## config.mk

```make
export PLATFORM = asap7
export DESIGN_NAME = pipe_stage_latch
export DESIGN_NICKNAME = d
export VERILOG_FILES = /design/src/rtl/pipe_stage_latch.sv
export SDC_FILE = /design/constraint.sdc
export NUM_CORES = 1
export LEC_CHECK = 0
export BUFFER_PORTS_ARGS = -buffer_cell BUFx2_ASAP7_75t_R
export CORE_MARGIN = 0.75
export CORE_UTILIZATION = 45
export CORNER = BC
export DETAILED_ROUTE_END_ITERATION = 10
export MAX_ROUTING_LAYER = M5
export PLACE_DENSITY_LB_ADDON = 0.15
export SLEW_MARGIN = 20
export SYNTH_ARGS = -nofsm -noshare
export SYNTH_HDL_FRONTEND = slang
export SYNTH_SLANG_ARGS = --single-unit
```

## constraint.sdc

```tcl
# times in ps, capacitances in fF
create_clock -name clk -period 520 [get_ports clk]
set_input_delay 52 -clock clk [delete_from_list [all_inputs] [get_ports clk]]
set_output_delay 52 -clock clk [all_outputs]
set_load 1 [all_outputs]
```

## src/rtl/pipe_stage_latch.sv

```systemverilog
// Inter-stage pipeline latch: NUM_FIELDS x DATA_W payload, valid/ready handshake,
// 2-entry skid buffer, synchronous flush-to-bubble and a saturating stall counter.
module pipe_stage_latch #(
  parameter int unsigned DATA_W     = 32,
  parameter int unsigned NUM_FIELDS = 4,
  parameter int unsigned IR_FIELD   = 3,
  parameter logic [31:0] NOP_INSTR  = 32'h0000_0000,
  parameter int unsigned CNT_W      = 16
) (
  input  logic                         clk,
  input  logic                         clr,
  input  logic                         flush,
  input  logic                         in_valid,
  output logic                         in_ready,
  input  logic [NUM_FIELDS*DATA_W-1:0] in_data,
  output logic                         out_valid,
  input  logic                         out_ready,
  output logic [NUM_FIELDS*DATA_W-1:0] out_data,
  output logic [1:0]                   occupancy,
  output logic [CNT_W-1:0]             stall_cycles
);

  localparam int unsigned TOT_W  = NUM_FIELDS * DATA_W;
  localparam int unsigned IR_LSB = IR_FIELD * DATA_W;
  localparam logic [DATA_W-1:0] NOP_W  = DATA_W'(NOP_INSTR);
  localparam logic [TOT_W-1:0]  BUBBLE = TOT_W'(NOP_W) << IR_LSB;

  typedef enum logic [1:0] {
    EMPTY = 2'd0,
    ONE   = 2'd1,
    TWO   = 2'd2
  } state_t;

  state_t             state_q, state_d;
  logic [TOT_W-1:0]   main_q, main_d;
  logic [TOT_W-1:0]   skid_q, skid_d;
  logic [CNT_W-1:0]   stall_q, stall_d;
  logic               in_fire, out_fire;

  // Handshake decodes come only from registered state (plus reset gating of in_ready).
  assign out_valid    = (state_q != EMPTY);
  assign in_ready     = (state_q != TWO) & clr;
  assign occupancy    = (state_q == TWO) ? 2'd2 : ((state_q == ONE) ? 2'd1 : 2'd0);
  assign out_data     = main_q;
  assign stall_cycles = stall_q;
  assign in_fire      = in_valid & in_ready;
  assign out_fire     = out_valid & out_ready;

  always_ff @(posedge clk or negedge clr) begin
    if (!clr) begin
      state_q <= EMPTY;
      main_q  <= BUBBLE;
      skid_q  <= BUBBLE;
      stall_q <= '0;
    end else begin
      state_q <= state_d;
      main_q  <= main_d;
      skid_q  <= skid_d;
      stall_q <= stall_d;
    end
  end

  // Next state and datapath; flush overrides everything except the stall count.
  always_comb begin
    state_d = state_q;
    main_d  = main_q;
    skid_d  = skid_q;
    stall_d = stall_q;

    if (out_valid && !out_ready && (stall_q != {CNT_W{1'b1}})) begin
      stall_d = stall_q + CNT_W'(1);
    end

    if (flush) begin
      state_d = EMPTY;
      main_d  = BUBBLE;
      skid_d  = BUBBLE;
    end else begin
      case (state_q)
        EMPTY: begin
          if (in_fire) begin
            main_d  = in_data;
            state_d = ONE;
          end
        end
        ONE: begin
          if (in_fire && out_fire) begin
            main_d = in_data;
          end else if (in_fire) begin
            skid_d  = in_data;
            state_d = TWO;
          end else if (out_fire) begin
            main_d  = BUBBLE;
            state_d = EMPTY;
          end
        end
        TWO: begin
          // Skid always drains into main so ordering stays FIFO.
          if (out_fire) begin
            main_d  = skid_q;
            skid_d  = BUBBLE;
            state_d = ONE;
          end
        end
        default: begin
          state_d = EMPTY;
          main_d  = BUBBLE;
          skid_d  = BUBBLE;
        end
      endcase
    end
  end

endmodule

```

### Word level (Yosys, flattened, before mapping)

Cells that the tools add are included.

| storage, ports and cells | value |
|---|---|
| register bits | 274 |
| output and inout bits | 148 |
| word-level logic and storage cells | 48 |

| operators by class | value |
|---|---|
| add/subtract/negate cells | 1 |
| equality and inequality tests | 12 |
| mux-type cells | 19 |
| bitwise logic cells | 3 |
| reductions and logical operators | 9 |

Operator list:

| kind | count |
|---|---|
| 2-to-1 mux 128 bit | 8 |
| one-hot mux 128 bit (3 select lines) | 2 |
| adder 16 x 1 -> 16 bit (second input constant) | 1 |
| != test 16 bit (second input constant) | 1 |
| 2-to-1 mux 2 bit | 7 |
| != test 3 bit (second input constant) | 4 |
| AND reduction 4 bit | 3 |
| != test 4 x 3 -> 1 bit (second input constant) | 2 |
| one-hot mux 2 bit (3 select lines) | 1 |
| != test 2 bit (second input constant) | 2 |
| != test 4 bit (second input constant) | 1 |
| AND 1 bit | 3 |
| logical AND 1 bit | 3 |
| == test 2 x 1 -> 1 bit (second input constant) | 1 |
| == test 2 bit (second input constant) | 1 |
| logical NOT 2 bit | 1 |
| nonzero test 2 bit | 1 |
| logical NOT 1 bit | 1 |
| 2-to-1 mux 1 bit | 1 |

### Logic depth before layout (Yosys ltp)

Gate-level depths: netlist (run 1).

| depth | value |
|---|---|
| depth in word-level cells | 7 |
| depth in mapped cells | 8 |
| gate-level depth less buffers | 4 |

### Least setup slack after synthesis (run 1)

No wires, ideal clock.

| timing path | value |
|---|---|
| kind | input to register |
| start | input out_ready |
| end | register stall_q[15], in the netlist stall_cycles[15] |
| library setup time | 15.2 ps |
| arrival | 178.8 ps |
| required time | 504.8 ps |
| setup slack | 326.0 ps |
| stages on the path | 6 |
| path buffers | 2 |
| cell sequence | BUFx6f -> AO21x2 -> OR4x1 -> BUFx6f -> OR5x1 -> NAND2x1 |

| between the ends | value |
|---|---|
| longest elaborated chain between the ends | 3 |

RTL lines:

| what | RTL line | text |
|---|---|---|
| from (decl) | 17 | `input logic out_ready,` |
| logical NOT 1 bit | 70 | `if (out_valid && !out_ready && (stall_q != {CNT_W{1'b1}})) begin` |
| logical AND 1 bit (2 in series) | 70 |  |
| to (signal assigned) | 59 | `stall_q <= stall_d;` |
| to (decl) | 37 | `logic [CNT_W-1:0] stall_q, stall_d;` |

No other way between the ends.
A chain may end at the register's enable or synchronous reset.

### Worst setup path in the final report (run 1)

| timing path | value |
|---|---|
| start | register state_q[0] |
| end | output occupancy[1] |

| between the ends | value |
|---|---|
| longest elaborated chain between the ends | 2 |

RTL lines:

| what | RTL line | text |
|---|---|---|
| from (decl) | 34 | `state_t state_q, state_d;` |
| from (signal assigned) | 56 | `state_q <= state_d;` |
| == test 2 bit | 43 | `assign occupancy = (state_q == TWO) ? 2'd2 : ((state_q == ONE) ? 2'd1 : 2'd0);` |
| 2-to-1 mux 2 bit | 43 |  |
| to (decl) | 19 | `output logic [1:0] occupancy,` |

No other way between the ends.

==> impl_metrics.csv, run 1 <==
group,metric,value,unit
run_status,status,"complete, no violations",
logic_synthesis,syn_inst,1401,
sta,hold_viol_final,0,
power_and_ir_drop,internal_power,1010,µW
setup_path,crit_path_start_kind,"flop",
routing,drt_iter0_drc,311,
sta,fmax,2.88,GHz
place,port_buffers,280,
setup_path,crit_arrival,296,ps
cells_and_area,multi_input_area,75.3,µm²
cells_and_area,nets,2087,
setup_path,rr_startpoint,"state_q[1]",
logic_synthesis,synth_top_area_cell,"DFFASRHQNx1",
die,die_h,23.0,µm
cells_and_area,final-instance-count-excl-fill,2122,
die,die_w,23.0,µm
logic_synthesis,syn_area_per_cell,0.148,µm²
grt,overflow,0,
clock_tree,clk_pin_slew,14,ps
clock_tree,clk_latency,64,ps
cells_and_area,num_antenna_cells,0,
grt,first_global_vias,14400,
power_and_ir_drop,leakage,0.0984,µW
power_and_ir_drop,switching_share,36.0,%
logic_synthesis,synth_seq_area_share,50.1,%
power_and_ir_drop,switching_power,568,µW
clock_tree,clock_path_buffers,3,
sta,worstMarginPinSlew,221,ps
routing,dr_total_vias,15600,
logic_synthesis,synth_top_area_share,50.1,%
routing,wirelength,4970,µm
setup_path,crit_fanout,62,
job,maxCapViolCount,0,
logic_synthesis,ys_ff_latch,274,
routing,drt-pass1-iter-count,4,
place,hpwl,3160,µm
logic_synthesis,synth.distinct_cells,28,
sta,finalSetupTns,0,ps
clock_tree,cts_made_buffers,16,
logic_synthesis,synth_compound_area_share,26.8,%
logic_synthesis,synthSimpleGateAreaFrac,9.05,%
setup_path,crit_start,"state_q[0]",
sta,setup_violations,0,
die,ios,281,
cells_and_area,final_cell_mix,"INVx1, BUFx2, DFFASRHQNx1, TIEHIx1, OAI21x1",
setup_path,path_cells,"AND2x4 > BUFx2",
min_path,hp-start,"in_data[70]",
setup_path,crit_path_end_kind,"output pin",
sta,finalMaxSlewViolations,0,
routing,ant_nets,0,
power_and_ir_drop,p_total,1580,µW
logic_synthesis,ys_warn_count,1,
setup_path,slowest_delay,82,ps
cells_and_area,drive_gt1_share,23.3,%
cells_and_area,regArea,104,µm²
logic_synthesis,synth_fa_ha_area_share,0,%
clock_tree,post_cts_resized,0,
grt,grt_util_all_layers,14.5,%
power_and_ir_drop,clkPwrFrac,38.3,%
place,place_inst,2005,
cells_and_area,final_cell_area,250,µm²
sta,period_share,66.9,%
cells_and_area,area_growth,20.5,%
cells_and_area,fillers,2518,
routing,wl_per_cell,2.34,µm
place,gp_congestion,0.609,
sta,final.setup_skew,4.72,ps
setup_path,required,468,ps
die,rows,79,
clock_tree,htreeDepth,1,
sta,layout_min_cycle_time,348,ps
sta,rsz0062_at_grt,"false",
min_path,hold_path.class,"in -> reg",
cells_and_area,final_common_cell,"INVx1",
sta,whs,2.62,ps
setup_path,crit_path_end,"occupancy[1]",
clock_tree,clock-sinks,274,
die,initial_core_util,45.3,%
logic_synthesis,syn_area,207,µm²
grt,grt_max_degree,135,
setup_path,worstSetupPathType,"reg -> out",
power_and_ir_drop,comb_power_share,23.7,%
clock_tree,cts_tree,"built",
clock_tree,cts-root-buf,"BUFx8",
power_and_ir_drop,seq_power_share,38.0,%
sta,max_slew_margin,30.8,%
routing,drcViolationCount,0,
place,postPlaceCellArea,237,µm²
grt,grt_pass1_wl,7770,µm
setup_path,rr_endpoint,"out_data[105]",
power_and_ir_drop,cellPowerDensity,6310,nW/µm²
die,die_area,527,µm²
setup_path,worst-r2r-setup-slack,178,ps
logic_synthesis,synth_comb_area_leader,"compound AO/OA/AOI/OAI gates",
logic_synthesis,synth_area_leaders,"DFFASRHQNx1, AOI22x1, OAI22x1",
setup_path,r2r_cells,6,
routing,viasPerCell,7.36,
die,coreArea,457,µm²
logic_synthesis,synth_xor_area_share,0.394,%
power_and_ir_drop,worst_ir_drop_vdd,4490,µV
setup_path,slowest_stage,"DFFASRHQNx1",
how the worst min path moves through the flow:
stage	endpoint	slack, ps	cells past startpoint
floorplan	out_data[0]	35	0
global placement	skid_q[21]	38	1
detailed placement	skid_q[34]	38	1
CTS	out_data[32]	0.01	3
global route	out_data[70]	0.04	3
finish	out_data[70]	3	3
metrics by stage:
stage	utilization, %	setup slack, ps
floorplan	-	326
global placement	51.8	165
finish	54.6	172
detailed placement	51.8	167
CTS	54.5	179
global route	54.6	163
cells in the mapped netlist:
| cell type | number |
|---|---|
| OAI21x1 | 133 |
| TIEHIx1 | 1 |
| INVx1 | 406 |
| BUFx2 | 102 |
| AOI21x1 | 2 |
| XNOR2x1 | 1 |
| NOR2x1 | 5 |
| BUFx6f | 4 |
| AND2x2 | 4 |
| DFFASRHQNx1 | 274 |
| OAI22x1 | 128 |
| XNOR2x2 | 4 |
| AND3x1 | 4 |
| NAND2x1 | 5 |
| OR4x1 | 7 |
| AO21x2 | 1 |
| NAND3x1 | 1 |
| OA21x2 | 11 |
| OR5x1 | 130 |
| BUFx4f | 2 |
| OR2x2 | 7 |
| AO21x1 | 3 |
| AOI22x1 | 129 |
| AO211x2 | 1 |
| OA211x2 | 4 |
| BUFx3 | 25 |
| AO22x1 | 1 |
| OR3x1 | 6 |
power groups by stage:
stage | sequential (µW) | combinational, µW | clock [µW]
floorplan | 597 | 254 | 0
finish | 599 | 374 | 604
detailed placement | 611 | 359 | 0
CTS | 599 | 373 | 609
global route | 602 | 394 | 630
global placement | 611 | 358 | 0
worst max-delay path, delay by kind of cell (launching register included):
kind | cells | cell delay, ps
simple gates | 1 | 59
flops | 1 | 82
buf+inv | 1 | 41
per-layer routing:
layer | routed length (µm) | global-route usage, % | vias to the layer above | share of wire, %
M6 | 0 | - | 0 | 0
M1 | - | - | 5591 | -
M4 | 477 | 2.16 | 171 | 9.6
M2 | 1970 | 28.6 | 8813 | 40
M5 | 131 | 2.17 | 0 | 2.6
M7 | 0 | - | - | 0
M3 | 2380 | 21.9 | 1050 | 48
final cells by class:
type	count	area share (%)
inverter	406	7.12
tie	274	4.80
sequential	274	41.6
timing repair buffer	395	11.9
multi-input combinational	587	30.1
tap	158	1.84
clock inverter	7	0.333
clock buffer	21	2.25
cell families (layout without fill, tap and decap cells):
group	count (synthesis)	count (layout)
and+or+nand+nor	169	169
xor gates and xnor gates	5	5
DFF	274	274
buffers and inverters	539	829
other	1	274
AOI/OAI and AO/OA	413	413
flip-flops by register name, indices dropped and copies added (netlist names):
name / cells
out_data: 128
state_q: 2
skid_q: 128
stall_cycles: 16
repair_timing:
item | in CTS | in global routing
setup buffers | 0 | 0
endpoints found under the setup margin | 0 | 0
hold buffers | 80 | 9
hold endpoints to repair | 97 | 9
No activity file was read; power rests on OpenSTA's default activity.
==> inputs of run 2 (changes only) <==
- clock period: 520 -> 349 ps (I/O delays scaled with it)
==> impl_metrics.csv, run 2 (synthesis gave the netlist of run 1 again) <==
group,metric,value,unit
run_status,status,"complete, no violations",
min_path,hold_path.class,"in -> reg",
clock_tree,cts_made_buffers,16,
clock_tree,cts_setup_buffers,0,
cells_and_area,final_common_cell,"BUFx2",
grt,grt_max_degree,127,
sta,finalSetupTns,0,ps
clock_tree,clock-sinks,274,
routing,wl_per_cell,2.29,µm
routing,ant_nets,0,
power_and_ir_drop,leakage,0.110,µW
cells_and_area,final_cell_mix,"BUFx2, INVx1, DFFASRHQNx1, TIEHIx1, OAI21x1",
die,rows,79,
clock_tree,clk_latency,65,ps
cells_and_area,regArea,104,µm²
job,maxCapViolCount,0,
routing,viasPerCell,7.22,
setup_path,critical_path_buf_inv_count,2,
clock_tree,post_cts_resized,0,
sta,period_share,82.3,%
die,initial_core_util,45.3,%
setup_path,crit_path_start_kind,"flop",
routing,drt-pass1-iter-count,4,
sta,hold_viol_final,0,
setup_path,crit_fanout,22,
routing,wirelength,5300,µm
routing,dr_total_vias,16800,
setup_path,required,398,ps
place,hpwl,3400,µm
setup_path,crit_path_end_kind,"flop",
sta,layout_min_cycle_time,287,ps
sta,fin_ws,61.7,ps
place,place_ws,75.7,ps
setup_path,crit_arrival,336,ps
clock_tree,clk_pin_slew,15,ps
setup_path,slowest_delay,77,ps
grt,overflow,0,
sta,worstMarginPinSlew,275,ps
sta,setup_violations,0,
grt,first_global_vias,15500,
cells_and_area,final_util,58.0,%
clock_tree,htreeDepth,1,
cells_and_area,fillers,2452,
setup_path,worstSetupPathType,"reg -> reg",
setup_path,critical_path.top_delay_family,"flip-flops",
die,coreArea,457,µm²
routing,drt_iter0_drc,506,
clock_tree,clock_path_buffers,3,
grt,grt_util_all_layers,15.7,%
sta,max_slew_margin,13.9,%
grt,grt_pass1_wl,8360,µm
power_and_ir_drop,worst_ir_drop_vdd,6420,µV
die,die_h,23.0,µm
clock_tree,cts_tree,"built",
cells_and_area,nets,2285,
clock_tree,cts-root-buf,"BUFx8",
place,gp_congestion,0.637,
cells_and_area,num_antenna_cells,0,
setup_path,path_cells,"INVx1 > OR3x1 > AO21x2 > BUFx6f > OAI22x1",
die,die_w,23.0,µm
sta,fmax,3.48,GHz
cells_and_area,drive_gt1_share,30.3,%
sta,finalMaxSlewViolations,0,
cells_and_area,area_growth,28.0,%
power_and_ir_drop,cellPowerDensity,9170,nW/µm²
place,port_buffers,280,
clock_tree,cts_hold_buffers,259,
routing,drcViolationCount,0,
die,die_area,527,µm²
sta,rsz0062_at_grt,"false",
setup_path,slowest_stage,"DFFASRHQNx1",
sta,final.setup_skew,5.34,ps
die,ios,281,
cells_and_area,multi_input_area,75.3,µm²
## run 2: changes by cell type in the layout (fill, tap and decap cells not counted)
cell / before / now
BUFx2: 369 / 545
BUFx3: 16 / 29
BUFx6f: 10 / 21
BUFx8: 6 / 8
INVx3: 3 / 1
INVx5: 2 / 0
BUFx12: 0 / 1
CKINVDCx5p33: 1 / 0
## run 2: path summary, 6_finish.rpt
path | start | end | slack [ps] | depth (start not counted)
max | state_q[0] | out_data[35] | 62 | 5
min | in_data[90] | skid_q[90] | 4 | 5
max reg2reg | state_q[0] | out_data[35] | 62 | 5
min reg2reg | skid_q[107] | skid_q[107] | 38 | 1
max in group asynchronous | clr | stall_cycles[4] | 212 | 4
min in group asynchronous | clr | skid_q[24] | 9 | 3
## run 2: worst min-delay path: stages
cell and delay [ps]:
BUFx2 11, BUFx2 13, INVx1 5, OR5x1 15
OAI21x1 5
## run 2: area by class of cell
type	instances	area share (%)
tie	274	4.52
sequential	274	39.2
multi-input combinational	587	28.4
tap	158	1.74
inverter	406	6.70
clock buffer	26	2.39
clock inverter	2	0.0605
timing repair buffer	593	17.0
## run 2: power by group
part / switching [µW] / internal [µW]
combinational: 344 / 272
clock: 420 / 502
sequential: 80.3 / 814
total: 844 / 1590
## run 2: per-stage QoR
step,area [µm²],power (µW),cells,hold WS (ps)
3_5_place_dp,240,1460,2029,38.0
5_1_grt,265,2500,2320,0.841
6_report,265,2430,2320,3.74
4_1_cts,265,2440,2316,1.37
3_3_place_gp,240,1460,2029,37.7
2_1_floorplan,219,1270,1674,18.0
## run 2: metal layers
metal / wire, µm / global-route usage, % / vias to the layer above / part of all wire (%)
M1: - / - / 5988 / -
M2: 2040 / 31.1 / 9287 / 39
M3: 2520 / 23.5 / 1293 / 47
M4: 587 / 2.27 / 183 / 11
M5: 155 / 2.37 / 0 / 2.9
M6: 0 / - / 0 / 0
M7: 0 / - / - / 0
==> inputs of run 3 (changes only) <==
- clock period: 349 -> 280 ps (I/O delays scaled with it)
==> impl_metrics.csv, run 3 (synthesis gave the netlist of run 1 again) <==
group,metric,value,unit
cells_and_area,fillers,2471,
clock_tree,clk_latency,67,ps
die,die_area,527,µm²
setup_path,crit_path_start_kind,"flop",
power_and_ir_drop,comb_power_share,26.3,%
setup_path,required,252,ps
routing,drcViolationCount,0,
routing,wl_per_cell,2.22,µm
power_and_ir_drop,switching_share,34.3,%
routing,viasPerCell,7.13,
power_and_ir_drop,internal_power,2040,µW
power_and_ir_drop,seq_power_share,35.9,%
grt,grt_util_all_layers,15.9,%
cells_and_area,drive_gt1_share,33.9,%
sta,layout_min_cycle_time,265,ps
sta,final.setup_skew,8.48,ps
clock_tree,clock-sinks,274,
sta,fin_ws,15.0,ps
sta,period_share,94.6,%
cells_and_area,area_growth,32.5,%
clock_tree,cts_made_buffers,16,
sta,worstMarginPinSlew,195,ps
clock_tree,clock_path_buffers,3,
place,place_ws,35.7,ps
job,maxCapViolCount,0,
routing,wirelength,5400,µm
setup_path,slowest_delay,67,ps
die,die_h,23.0,µm
power_and_ir_drop,worst_ir_drop_vdd,7120,µV
clock_tree,post_cts_resized,0,
sta,max_slew_margin,38.9,%
power_and_ir_drop,switching_power,1070,µW
setup_path,crit_path_end_kind,"output pin",
routing,dr_total_vias,17400,
sta,fmax,3.77,GHz
power_and_ir_drop,clkPwrFrac,37.8,%
sta,finalSetupTns,0,ps
cells_and_area,final_common_cell,"BUFx2",
die,coreArea,457,µm²
cells_and_area,nets,2403,
die,rows,79,
setup_path,path_cells,"INVx2 > AND2x4 > BUFx2",
setup_path,slowest_stage,"DFFASRHQNx1",
grt,first_global_vias,16400,
cells_and_area,final_util,60.1,%
place,port_buffers,280,
setup_path,crit_arrival,237,ps
cells_and_area,regArea,104,µm²
power_and_ir_drop,p_total,3110,µW
clock_tree,clk_pin_slew,17,ps
grt,overflow,0,
die,die_w,23.0,µm
sta,setup_violations,0,
clock_tree,htreeDepth,1,
place,gp_congestion,0.630,
setup_path,worstSetupPathType,"reg -> out",
grt,grt_max_degree,129,
cells_and_area,multi_input_area,75.3,µm²
setup_path,crit_fanout,31,
run_status,status,"complete, no violations",
sta,finalMaxSlewViolations,0,
grt,grt_pass1_wl,8550,µm
cells_and_area,final_cell_mix,"BUFx2, INVx1, DFFASRHQNx1, TIEHIx1, OAI21x1",
place,hpwl,3440,µm
die,ios,281,
power_and_ir_drop,leakage,0.116,µW
power_and_ir_drop,cellPowerDensity,11300,nW/µm²
die,initial_core_util,45.3,%
clock_tree,cts-root-buf,"BUFx8",
clock_tree,cts_tree,"built",
routing,drt-pass1-iter-count,4,
sta,hold_viol_final,0,
min_path,hold_path.class,"in -> reg",
routing,drt_iter0_drc,372,
sta,rsz0062_at_grt,"false",
routing,ant_nets,0,
cells_and_area,num_antenna_cells,0,
-- run 3: area by class of cell --
type | count | share of cell area (%)
clock buffers | 26 | 2.39
clock inverters | 1 | 0.0319
inverters | 406 | 6.47
multi-input cells | 587 | 27.4
flip-flops and latches | 274 | 37.8
well taps | 158 | 1.68
tie cells | 274 | 4.36
repair buffers | 711 | 19.8
-- run 3: repair_timing --
action | 4_1_cts | 5_1_grt
endpoints found under the hold margin | 305 | 6
hold buffers | 364 | 6
setup buffers | 0 | 0
-- run 3: power groups by stage --
stage / Combinational [µW] / Sequential [µW] / Clock (µW)
detailed placement: 688 / 1140 / 0
global route: 859 / 1120 / 1220
CTS: 813 / 1120 / 1180
global placement: 685 / 1140 / 0
finish: 819 / 1110 / 1170
floorplan: 472 / 1110 / 0
-- run 3: worst paths after layout --
path	to	cells past startpoint	startpoint	slack [ps]
max	occupancy[1]	3	state_q[1]	15
min	skid_q[18]	5	in_data[18]	0.6
max reg2reg	out_data[45]	5	state_q[0]	26
min reg2reg	skid_q[103]	1	skid_q[103]	38
max in group asynchronous	stall_cycles[11]	6	clr	124
min in group asynchronous	state_q[1]	4	clr	2
-- run 3: worst max-delay path, delay by kind of cell, from the launching register on --
family	cells	cell delay, ps
simple gates	1	43
buf+inv	2	45
flops	1	67
-- run 3: stage by stage --
stage          cells  hold slack (ps)  cell area, µm²
6_report        2437            0.639             275
5_1_grt         2437            0.118             275
4_1_cts         2430          0.00445             274
3_5_place_dp    2039             35.4             241
3_3_place_gp    2039             35.5             241
2_1_floorplan   1674             11.1             219
-- run 3: metal layers --
| layer | routed length [µm] | vias to the layer above | share of wire, % | track usage (%) |
|---|---|---|---|---|
| M5 | 155 | 0 | 2.9 | 2.35 |
| M4 | 559 | 189 | 10 | 2.43 |
| M2 | 2070 | 9719 | 38 | 30.5 |
| M1 | - | 6222 | - | - |
| M7 | 0 | - | 0 | - |
| M6 | 0 | 0 | 0 | - |
| M3 | 2620 | 1236 | 48 | 24.5 |
